### config.mk
export PLATFORM = asap7
export DESIGN_NAME = exe_mem_skid_reg
export DESIGN_NICKNAME = d
export VERILOG_FILES = /design/src/rtl/cpu_pkg.sv /design/src/rtl/exe_mem_skid_reg.sv
export SDC_FILE = /design/constraint.sdc
export NUM_CORES = 1
export LEC_CHECK = 0
export BUFFER_PORTS_ARGS = -buffer_cell BUFx4_ASAP7_75t_R
export CAP_MARGIN = 0
export CELL_PAD_IN_SITES_DETAIL_PLACEMENT = 0
export CELL_PAD_IN_SITES_GLOBAL_PLACEMENT = 1
export CORE_MARGIN = 1
export CORE_UTILIZATION = 49
export CORNER = BC
export DETAILED_ROUTE_END_ITERATION = 8
export PLACE_DENSITY = 0.94
export SYNTH_ARGS = -nofsm -noshare
export SYNTH_HDL_FRONTEND = slang
export SYNTH_SLANG_ARGS = --single-unit
### constraint.sdc
# times in ps, capacitances in fF
create_clock -name clk -period 410 [get_ports clk]
set_input_delay 20.5 -clock clk [delete_from_list [all_inputs] [get_ports clk]]
set_output_delay 20.5 -clock clk [all_outputs]
set_load 5 [all_outputs]
### src/rtl/cpu_pkg.sv
// Shared CPU pipeline types: EXE->MEM bundle, control bit positions,
// and the skid-register occupancy states.
package cpu_pkg;

    localparam int DATA_W = 16;
    localparam int RD_W   = 4;
    localparam int CTRL_W = 3;

    localparam int CTRL_REG_WE = 2;
    localparam int CTRL_MEM_RE = 1;
    localparam int CTRL_MEM_WE = 0;

    typedef struct packed {
        logic [DATA_W-1:0] alu_res;
        logic [DATA_W-1:0] store_data;
        logic [DATA_W-1:0] pc_plus2;
        logic [RD_W-1:0]   rd;
        logic [CTRL_W-1:0] ctrl;
    } exe_mem_t;

    typedef enum logic [1:0] {
        EMPTY = 2'd0,
        ONE   = 2'd1,
        TWO   = 2'd2
    } skid_state_e;

endpackage

### src/rtl/exe_mem_skid_reg.sv
// EXE/MEM pipeline register with a 2-entry skid buffer so MEM backpressure
// never reaches upstream combinationally; sync flush and saturating stall count.
module exe_mem_skid_reg
    import cpu_pkg::*;
#(
    parameter int STALL_W = 16
) (
    input  logic               clk,
    input  logic               reset,
    input  logic               flush,
    input  logic               in_valid,
    output logic               in_ready,
    input  logic [DATA_W-1:0]  in_alu_res,
    input  logic [DATA_W-1:0]  in_store_data,
    input  logic [DATA_W-1:0]  in_pc_plus2,
    input  logic [RD_W-1:0]    in_rd,
    input  logic [CTRL_W-1:0]  in_ctrl,
    output logic               out_valid,
    input  logic               out_ready,
    output logic [DATA_W-1:0]  out_alu_res,
    output logic [DATA_W-1:0]  out_store_data,
    output logic [DATA_W-1:0]  out_pc_plus2,
    output logic [RD_W-1:0]    out_rd,
    output logic [CTRL_W-1:0]  out_ctrl,
    output logic [1:0]         occupancy,
    output logic [STALL_W-1:0] stall_cnt
);

    skid_state_e        state_q, state_d;
    exe_mem_t           main_q, main_d;
    exe_mem_t           skid_q, skid_d;
    logic [STALL_W-1:0] stall_q, stall_d;

    exe_mem_t in_b;
    logic     in_fire;
    logic     out_fire;

    assign in_b = '{
        alu_res:    in_alu_res,
        store_data: in_store_data,
        pc_plus2:   in_pc_plus2,
        rd:         in_rd,
        ctrl:       in_ctrl
    };

    // in_ready depends only on the state register, never on out_ready.
    assign in_ready  = (state_q != TWO);
    assign out_valid = (state_q != EMPTY);
    assign in_fire   = in_valid & in_ready;
    assign out_fire  = out_valid & out_ready;

    always_comb begin
        state_d = state_q;
        main_d  = main_q;
        skid_d  = skid_q;
        stall_d = stall_q;

        case (state_q)
            EMPTY: begin
                if (in_fire) begin
                    state_d = ONE;
                    main_d  = in_b;
                end
            end
            ONE: begin
                if (in_fire && out_fire) begin
                    main_d = in_b;
                end else if (in_fire) begin
                    state_d = TWO;
                    skid_d  = in_b;
                end else if (out_fire) begin
                    state_d = EMPTY;
                end
            end
            TWO: begin
                if (out_fire) begin
                    state_d = ONE;
                    main_d  = skid_q;
                end
            end
            default: state_d = EMPTY;
        endcase

        // Payload may go stale on flush; only the state is forced.
        if (flush) begin
            state_d = EMPTY;
        end

        if (out_valid && !out_ready && (stall_q != '1)) begin
            stall_d = stall_q + 1'b1;
        end
    end

    always_ff @(posedge clk or negedge reset) begin
        if (!reset) begin
            state_q <= EMPTY;
            main_q  <= '0;
            skid_q  <= '0;
            stall_q <= '0;
        end else begin
            state_q <= state_d;
            main_q  <= main_d;
            skid_q  <= skid_d;
            stall_q <= stall_d;
        end
    end

    always_comb begin
        case (state_q)
            ONE:     occupancy = 2'd1;
            TWO:     occupancy = 2'd2;
            default: occupancy = 2'd0;
        endcase
    end

    assign out_alu_res    = main_q.alu_res;
    assign out_store_data = main_q.store_data;
    assign out_pc_plus2   = main_q.pc_plus2;
    assign out_rd         = main_q.rd;
    assign out_ctrl       = main_q.ctrl;
    assign stall_cnt      = stall_q;

endmodule
==> impl_metrics.env, run 1 <==
export IMPL_peakVddDrop_v=0.00374
export IMPL_clkPwrFrac=0.319
export IMPL_grt_max_degree=129
export IMPL_yosys_warnings=1
export IMPL_end_kind="register"
export IMPL_relSlewSlack=0.196
export IMPL_grt_pass1_vias=6348
export IMPL_intPower_mw=1.12
export IMPL_first_pass_iters=4
export IMPL_p_sw_frac=0.323
export IMPL_drc=0
export IMPL_worstPathArrival_ps=328
export IMPL_fin_setup_tns_ps=0
export IMPL_critPathTopFamily="compound AO/OA/AOI/OAI gates"
export IMPL_setup_violations_final=0
export IMPL_port_buffers=134
export IMPL_drt_iter0_drc=222
export IMPL_critPathRequiredTime_ps=455
export IMPL_drive_gt1_frac=0.396
export IMPL_ys_top_cells_by_area="DFFASRHQNx1 55%, AOI21x1 7.4%, OA211x2 7.3%"
export IMPL_clk_pin_slew_worst_paths_ps=12
export IMPL_stdcell_area_um2=124
export IMPL_ant_nets=0
export IMPL_grt_pass1_wl_mm=3.02
export IMPL_core_rowCount=49
export IMPL_die_area_um2=238
export IMPL_vias=6774
export IMPL_tightest_slew_ps=257
export IMPL_hp_class="input pin to register"
export IMPL_power_switching_uw=533
export IMPL_cts_root_buf="BUFx4"
export IMPL_place_gp_congestion=0.577
export IMPL_period_share=0.690
export IMPL_seqPwrFrac=0.391
export IMPL_hpwl_mm=1.21
export IMPL_syn_to_final_growth_pct=39.7
export IMPL_track_usage=0.0960
export IMPL_htree_levels=4
export IMPL_drt_vias_per_instance=6.34
export IMPL_power_frac_comb=0.290
export IMPL_synth_top_area_cell="DFFASRHQNx1"
export IMPL_core_um2=177
export IMPL_cts_sinks=128
export IMPL_crit_type="register to register"
export IMPL_cts_buffers=17
export IMPL_rsz0062_at_grt="no"
export IMPL_cp_cell_sequence="AND2x2 -> AO21x1 -> AO22x1 -> BUFx3 -> OA211x2 -> AOI21x1"
export IMPL_crit_path_start_kind="register"
export IMPL_powerDensity_mw_per_mm2=13400
export IMPL_worstPathMaxFanout=31
export IMPL_drv_cap=0
export IMPL_synth_ff_latch_count=128
export IMPL_syn_avg_cell_area_um2=0.154
export IMPL_cpMaxStageDelayCell="AO22x1"
export IMPL_ys_seq_area_frac=0.549
export IMPL_place_area_um2=109
export IMPL_synthDistinctLibCells=23
export IMPL_p_leak_nw=61.1
export IMPL_finalWirelength_mm=1.86
export IMPL_maxSlewViolCount=0
export IMPL_fillers=867
export IMPL_synth_top_area_share=0.549
export IMPL_dieWidth_um=15.4
export IMPL_die_h_um=15.4
export IMPL_status="finished, final reports clean"
export IMPL_overflow=0
export IMPL_wire_per_inst_um=1.75
export IMPL_cts_repair_resized=0
export IMPL_synth_area_um2=88.4
export IMPL_hold_viol=0
export IMPL_diodes=0
export IMPL_fmax_mhz=3530
export IMPL_final_nets=1017
export IMPL_clock_latency_ps=62
export IMPL_cts_tree="built"
export IMPL_path_buf_inv=1
export IMPL_period_minus_slack_ps=283
export IMPL_clockBufferDepth=2
export IMPL_skew_ps=3.96
export IMPL_start_util=0.499
export IMPL_max_stage_delay_ps=60
export IMPL_netlist_instances=575
export IMPL_io_pins=135
cells in the final DEF (no fill, tap or decap), drive strengths merged:
cell type	count
XNOR2	10
OR4	10
AOI22	3
AOI21	56
NAND2	58
AO21	59
TIEHI	128
OA21	2
BUF	295
OR3	6
OAI21	3
DFFASRHQN	128
OR5	1
INV	88
AO22	1
AND2	5
OA211	55
NOR2	61
NOR3	1
power by group through the flow:
stage | sequential, mW | combinational, mW | clock, mW
after floorplan | 0.638 | 0.314 | 0
after global placement | 0.649 | 0.444 | 0
after detailed placement | 0.652 | 0.449 | 0
after CTS | 0.644 | 0.476 | 0.531
after global routing | 0.650 | 0.497 | 0.546
final | 0.645 | 0.479 | 0.526
worst paths after layout:
| check | startpoint | endpoint | slack [ps] | cells past startpoint |
|---|---|---|---|---|
| max | state_q[1] | out_alu_res[3] | 127 | 6 |
| min | in_store_data[10] | skid_q[33] | 2 | 4 |
| max reg2reg | state_q[1] | out_alu_res[3] | 127 | 6 |
| min reg2reg | out_rd[2] | out_rd[2] | 39 | 1 |
| max in group asynchronous | reset | stall_cnt[14] | 333 | 2 |
| min in group asynchronous | reset | out_store_data[5] | 7 | 2 |
flip-flops by register name, summed over array words and instances, names as in the netlist:
name            count
state_q             2
stall_cnt          16
out_rd              4
out_ctrl            3
out_pc_plus2       16
skid_q             55
out_store_data     16
out_alu_res        16
worst reg2reg max path, stage delays in order (launching register included):
cell	delay [ps]
DFFASRHQNx1	54
AND2x2	28
AO21x1	24
AO22x1	60
BUFx3	45
OA211x2	46
AOI21x1	10
Yosys cell counts (all sizes together):
cell type,n
AND2,5
OR3,6
AOI21,56
OA21,2
OA211,55
INV,78
TIEHI,1
NAND2,58
NOR2,61
DFFASRHQN,128
BUF,37
NOR3,1
OAI21,3
AO22,1
OR4,10
AOI22,3
AO21,59
XNOR2,10
OR5,1
what timing repair did:
item                      in CTS  in global routing
hold buffers                 116                 16
hold endpoints to repair     112                 18
setup buffers                  0                  0
per-stage QoR:
step	hold WS, ps	setup WS (ps)	power [mW]	cells	util
after detailed placement	33.8	136	1.10	904	0.613
final	2.14	127	1.65	1068	0.697
after floorplan	3.60	195	0.953	702	-
after global routing	0.000749	120	1.69	1068	0.697
after CTS	0.265	133	1.65	1052	0.691
after global placement	33.7	140	1.09	904	0.613
final cells by class:
class,instances,area [um2],area share
inverters,78,3.41,0.0276
clock buffers,22,4.48,0.0362
clock inverters,10,0.860,0.00696
tie cells,128,5.60,0.0453
flip-flops and latches,128,48.5,0.393
well taps,98,2.86,0.0231
repair buffers,273,24.0,0.195
multi-input cells,331,33.8,0.273
metal layers:
metal  global-route usage  wire length, um
M7                      0                0
M6                      0                0
M5                 0.0337               78
M4                 0.0326              194
M3                  0.192              943
M2                  0.214              648
cells by family after synthesis:
kind of cell	Yosys count	synth area share
simple gates	142	0.145
flops	128	0.549
xor+xnor	10	0.0185
buf+inv	115	0.0694
other cells	1	0.000495
compound gates	179	0.218
(Power assumes the default switching activity.)
==> run 2: changes to the inputs <==
--- a/config.mk
+++ b/config.mk
@@ -10,10 +10,10 @@
 export CELL_PAD_IN_SITES_DETAIL_PLACEMENT = 0
 export CELL_PAD_IN_SITES_GLOBAL_PLACEMENT = 1
 export CORE_MARGIN = 1
-export CORE_UTILIZATION = 49
+export CORE_UTILIZATION = 45
 export CORNER = BC
 export DETAILED_ROUTE_END_ITERATION = 8
-export PLACE_DENSITY = 0.94
+export PLACE_DENSITY = 0.88
 export SYNTH_ARGS = -nofsm -noshare
 export SYNTH_HDL_FRONTEND = slang
 export SYNTH_SLANG_ARGS = --single-unit
==> constraint.sdc (replaced) <==
# times in ps, capacitances in fF
create_clock -name clk -period 280 [get_ports clk]
set_input_delay 14 -clock clk [delete_from_list [all_inputs] [get_ports clk]]
set_output_delay 14 -clock clk [all_outputs]
set_load 5 [all_outputs]
==> run 2 against run 1 <==
Cell count increased by 5.5%. Critical path depth decreased by 2. Global-route usage decreased by 0.29 points. Cell area increased by 3.7%. Largest power group unchanged. Highest routed layer unchanged. Core utilization decreased by 3.2 points. Sequential share of layout area decreased by 1.4 points. Die area increased by 7.7%. Sequential cell count unchanged. First-iteration DRC count decreased by 28%.
==> impl_metrics.env, run 2 (synthesis gave the netlist of run 1 again) <==
export IMPL_crit_path_start_kind="register"
export IMPL_whs_ps=3.48
export IMPL_clk_pin_slew_worst_paths_ps=12
export IMPL_maxSlewViolCount=0
export IMPL_critPathTopFamily="flip-flops"
export IMPL_worstPathArrival_ps=252
export IMPL_hpwl_mm=1.27
export IMPL_core_rowCount=51
export IMPL_drt_vias_per_instance=6.14
export IMPL_relSlewSlack=0.363
export IMPL_period_share=0.949
export IMPL_peakVddDrop_v=0.00517
export IMPL_path_buf_inv=3
export IMPL_ant_nets=0
export IMPL_tightest_slew_ps=204
export IMPL_wire_per_inst_um=1.69
export IMPL_end_kind="output pin"
export IMPL_period_minus_slack_ps=266
export IMPL_cts_sinks=128
export IMPL_overflow=0
export IMPL_clockBufferDepth=2
export IMPL_power_mw=2.51
export IMPL_cts_root_buf="BUFx4"
export IMPL_die_h_um=16.0
export IMPL_grt_max_degree=53
export IMPL_finalWirelength_mm=1.90
export IMPL_vias=6924
export IMPL_io_pins=135
export IMPL_syn_to_final_growth_pct=44.9
export IMPL_cts_buffers=17
export IMPL_critPathRequiredTime_ps=266
export IMPL_crit_type="register to output pin"
export IMPL_worstPathMaxFanout=23
export IMPL_drt_iter0_drc=159
export IMPL_drive_gt1_frac=0.428
export IMPL_p_leak_nw=64.5
export IMPL_start_util=0.459
export IMPL_status="finished, final reports clean"
export IMPL_fmax_mhz=3760
export IMPL_grt_pass1_vias=6891
export IMPL_fin_setup_tns_ps=0
export IMPL_cpMaxStageDelayCell="DFFASRHQNx1"
export IMPL_mostFrequentLayoutCells="181 x BUFx2, 135 x BUFx4, 128 x DFFASRHQNx1, 128 x TIEHIx1, 78 x INVx1"
export IMPL_first_pass_iters=4
export IMPL_track_usage=0.0931
export IMPL_core_um2=193
export IMPL_cts_tree="built"
export IMPL_rsz0062_at_grt="no"
export IMPL_final_common_cell="BUFx2"
export IMPL_htree_levels=4
export IMPL_grt_pass1_wl_mm=3.19
export IMPL_place_gp_congestion=0.559
export IMPL_postCtsSetupBuffers=0
export IMPL_clock_latency_ps=61
export IMPL_max_stage_delay_ps=70
export IMPL_largest_reg_flops=55
export IMPL_setup_violations_final=0
export IMPL_drc=0
export IMPL_dieWidth_um=16.0
export IMPL_hold_viol=0
export IMPL_finish_utilization=0.665
export IMPL_drv_cap=0
export IMPL_diodes=0
export IMPL_port_buffers=134
export IMPL_holdBufCountCts=176
export IMPL_top_register="skid_q"
export IMPL_skew_ps=4.09
export IMPL_hp_class="input pin to register"
export IMPL_cp_cell_sequence="NAND2x2 -> BUFx6f -> INVx1 -> BUFx4"
export IMPL_die_area_um2=257
export IMPL_final_nets=1072
export IMPL_cts_repair_resized=0
export IMPL_powerDensity_mw_per_mm2=19600
[run 2: cell count changes in the layout (fill, tap and decap cells not counted)]
cell / previous run / this run
BUFx12: 4 / 5
BUFx2: 132 / 181
BUFx3: 5 / 10
BUFx6f: 2 / 6
INVx3: 3 / 2
INVx4: 5 / 4
INVx5: 2 / 0
[run 2: path summary, 6_finish.rpt]
path | endpoint | from | cells after the start | slack, ps
setup / recovery | occupancy[1] | state_q[0] | 4 | 14
max in group asynchronous | stall_cnt[3] | reset | 5 | 187
setup reg to reg | out_store_data[13] | state_q[1] | 6 | 43
hold / removal | out_store_data[13] | in_store_data[13] | 5 | 3
min in group asynchronous | out_alu_res[13] | reset | 5 | 12
hold reg to reg | out_store_data[10] | out_store_data[10] | 1 | 39
[run 2: power breakdown]
part	internal, mW	total [mW]	switching [mW]	leakage (nW)
clock network	0.497	0.781	0.284	4.99
logic	0.419	0.788	0.369	44.3
registers	0.813	0.942	0.129	15.2
[run 2: metal layers]
metal	track usage	wire [um]	vias to the layer above
M7	0	0	-
M5	0.0341	76	0
M6	0	0	0
M2	0.199	658	3755
M1	-	-	2630
M3	0.194	991	449
M4	0.0283	171	90
[run 2: per-stage QoR]
stage | area (um2) | setup slack (ps) | instances
6_report | 128 | 14.2 | 1127
5_1_grt | 128 | 6.96 | 1127
4_1_cts | 128 | 17.8 | 1125
3_5_place_dp | 110 | 53.6 | 917
3_3_place_gp | 110 | 56.6 | 917
2_1_floorplan | 94.0 | 64.7 | 702
[run 2: layout make-up]
type / instances / area, um2
well taps: 102 / 2.97
repair buffers: 328 / 28.4
fillers: 955 / 64.5
clock inverters: 6 / 0.496
inverters: 78 / 3.41
tie cells: 128 / 5.60
flip-flops and latches: 128 / 48.5
clock buffers: 26 / 4.93
multi-input cells: 331 / 33.8
[run 2: worst min-delay path, cell delays in order]
cell and delay, ps:
BUFx2 10, BUFx4 18, NAND2x1 8, OA211x2 17, AOI21x1 6
==> run 3: changes to the inputs <==
--- a/config.mk
+++ b/config.mk
@@ -12,6 +12,7 @@
 export CORE_MARGIN = 1
 export CORE_UTILIZATION = 45
 export CORNER = BC
+export CTS_BUF_LIST = BUFx16f_ASAP7_75t_R
 export DETAILED_ROUTE_END_ITERATION = 8
 export PLACE_DENSITY = 0.88
 export SYNTH_ARGS = -nofsm -noshare
==> run 3 against run 2 <==
Register-to-register slack improved by 3 ps. Sequential share of layout area up 1.3 points. Wire length is 3.0% lower. Hold slack worse by 2.2 ps. Via count down 4.6%. Clock power grew 15%. Fmax grew 6.7%. Cell count is 6.6% lower. Clock-buffer cell count down 9. Sequential power about the same. Largest cell class unchanged.
==> impl_metrics.env, run 3 (synthesis gave the netlist of run 1 again) <==
export IMPL_grt_pass1_vias=6643
export IMPL_hpwl_mm=1.27
export IMPL_rsz0062_at_grt="no"
export IMPL_overflow=0
export IMPL_cts_buffers=17
export IMPL_critPathRequiredTime_ps=266
export IMPL_vias=6607
export IMPL_drive_gt1_frac=0.381
export IMPL_worstPathMaxFanout=23
export IMPL_drv_cap=0
export IMPL_crit_path_start_kind="register"
export IMPL_worstPathArrival_ps=235
export IMPL_powerDensity_mw_per_mm2=20500
export IMPL_die_h_um=16.0
export IMPL_status="finished, final reports clean"
export IMPL_relSlewSlack=0.605
export IMPL_largest_reg_flops=55
export IMPL_cts_tree="built"
export IMPL_period_share=0.890
export IMPL_grt_pass1_wl_mm=3.07
export IMPL_place_area_um2=110
export IMPL_drt_iter0_drc=167
export IMPL_drt_vias_per_instance=6.27
export IMPL_maxSlewViolCount=0
export IMPL_fin_setup_tns_ps=0
export IMPL_postCtsSetupBuffers=0
export IMPL_stdcell_area_um2=124
export IMPL_start_util=0.459
export IMPL_drc=0
export IMPL_port_buffers=134
export IMPL_tightest_slew_ps=126
export IMPL_track_usage=0.0901
export IMPL_syn_to_final_growth_pct=39.9
export IMPL_crit_type="register to output pin"
export IMPL_r2r_slack_ps=46
export IMPL_htree_levels=4
export IMPL_skew_ps=3.92
export IMPL_dieWidth_um=16.0
export IMPL_diodes=0
export IMPL_p_leak_nw=62.5
export IMPL_first_pass_iters=4
export IMPL_cts_root_buf="BUFx16f"
export IMPL_final_common_cell="BUFx4"
export IMPL_hold_viol=0
export IMPL_clk_pin_slew_worst_paths_ps=9
export IMPL_cts_sinks=128
export IMPL_top_register="skid_q"
export IMPL_core_um2=193
export IMPL_clock_latency_ps=45
export IMPL_finish_utilization=0.642
export IMPL_final_nets=998
export IMPL_ant_nets=0
export IMPL_wire_per_inst_um=1.75
export IMPL_place_gp_congestion=0.559
export IMPL_setup_violations_final=0
export IMPL_peakVddDrop_v=0.00665
export IMPL_clockBufferDepth=2
export IMPL_finalWirelength_mm=1.84
export IMPL_io_pins=135
export IMPL_hp_class="input pin to register"
export IMPL_period_minus_slack_ps=249
export IMPL_grt_max_degree=49
export IMPL_fmax_mhz=4010
export IMPL_mostFrequentLayoutCells="134 x BUFx4, 128 x DFFASRHQNx1, 128 x TIEHIx1"
export IMPL_dp_cells=917
export IMPL_core_rowCount=51
export IMPL_stdcell_count=1053
export IMPL_end_kind="output pin"
export IMPL_die_area_um2=257
## run 3: cell count changes in the layout (fill, tap and decap cells not counted), sizes merged
cell	previous run	this run
BUF	354	271
INV	84	93
## run 3: where the power goes
part / internal [mW] / switching (mW)
clock: 0.573 / 0.328
combinational: 0.348 / 0.346
sequential: 0.815 / 0.128
total: 1.74 / 0.802
## run 3: metrics by stage
| stage | hold WS [ps] | setup slack, ps | power, mW |
|---|---|---|---|
| 6_report | 1.31 | 30.9 | 2.54 |
| 5_1_grt | 0.0607 | 25.4 | 2.61 |
| 4_1_cts | 0.0143 | 32.8 | 2.55 |
| 3_5_place_dp | 27.2 | 53.6 | 1.61 |
| 3_3_place_gp | 27.1 | 56.6 | 1.60 |
| 2_1_floorplan | -2.90 | 64.7 | 1.40 |
## run 3: routing by layer
layer  vias up  wire length (um)  part of all wire  global-route usage
M1        2483                 -                 -                   -
M2        3634               652              0.35               0.192
M3         397               944              0.51               0.185
M4          93               167             0.091              0.0328
M5           0                78             0.042              0.0312
M6           0                 0                 0                   0
M7           -                 0                 0                   0
## run 3: area by class of cell
class | instances | area, um2
well taps | 102 | 2.97
tie cells | 128 | 5.60
repair buffers | 254 | 23.0
clock inverters | 15 | 0.977
flip-flops and latches | 128 | 48.5
multi-input cells | 331 | 33.8
clock buffers | 17 | 5.45
fillers | 965 | 68.9
inverters | 78 | 3.41
## run 3: what timing repair did
action	CTS	global route
hold buffers	103	1
resized for setup	0	0
endpoints found under the hold margin	109	1
## run 3: final timing paths
kind                                    start                 end  cells after the start
max in group asynchronous               reset          skid_q[20]                      4
min in group asynchronous               reset   out_store_data[2]                      3
setup reg to reg                   state_q[1]  out_store_data[13]                      6
setup / recovery                   state_q[0]        occupancy[1]                      4
hold / removal                     in_ctrl[2]           skid_q[2]                      3
hold reg to reg            out_store_data[10]  out_store_data[10]                      1
## run 3: critical path, stage by stage, from the launching register on
cell and delay [ps]:
DFFASRHQNx1 69, NAND2x2 48, BUFx6f 30, INVx1 9
BUFx4 23
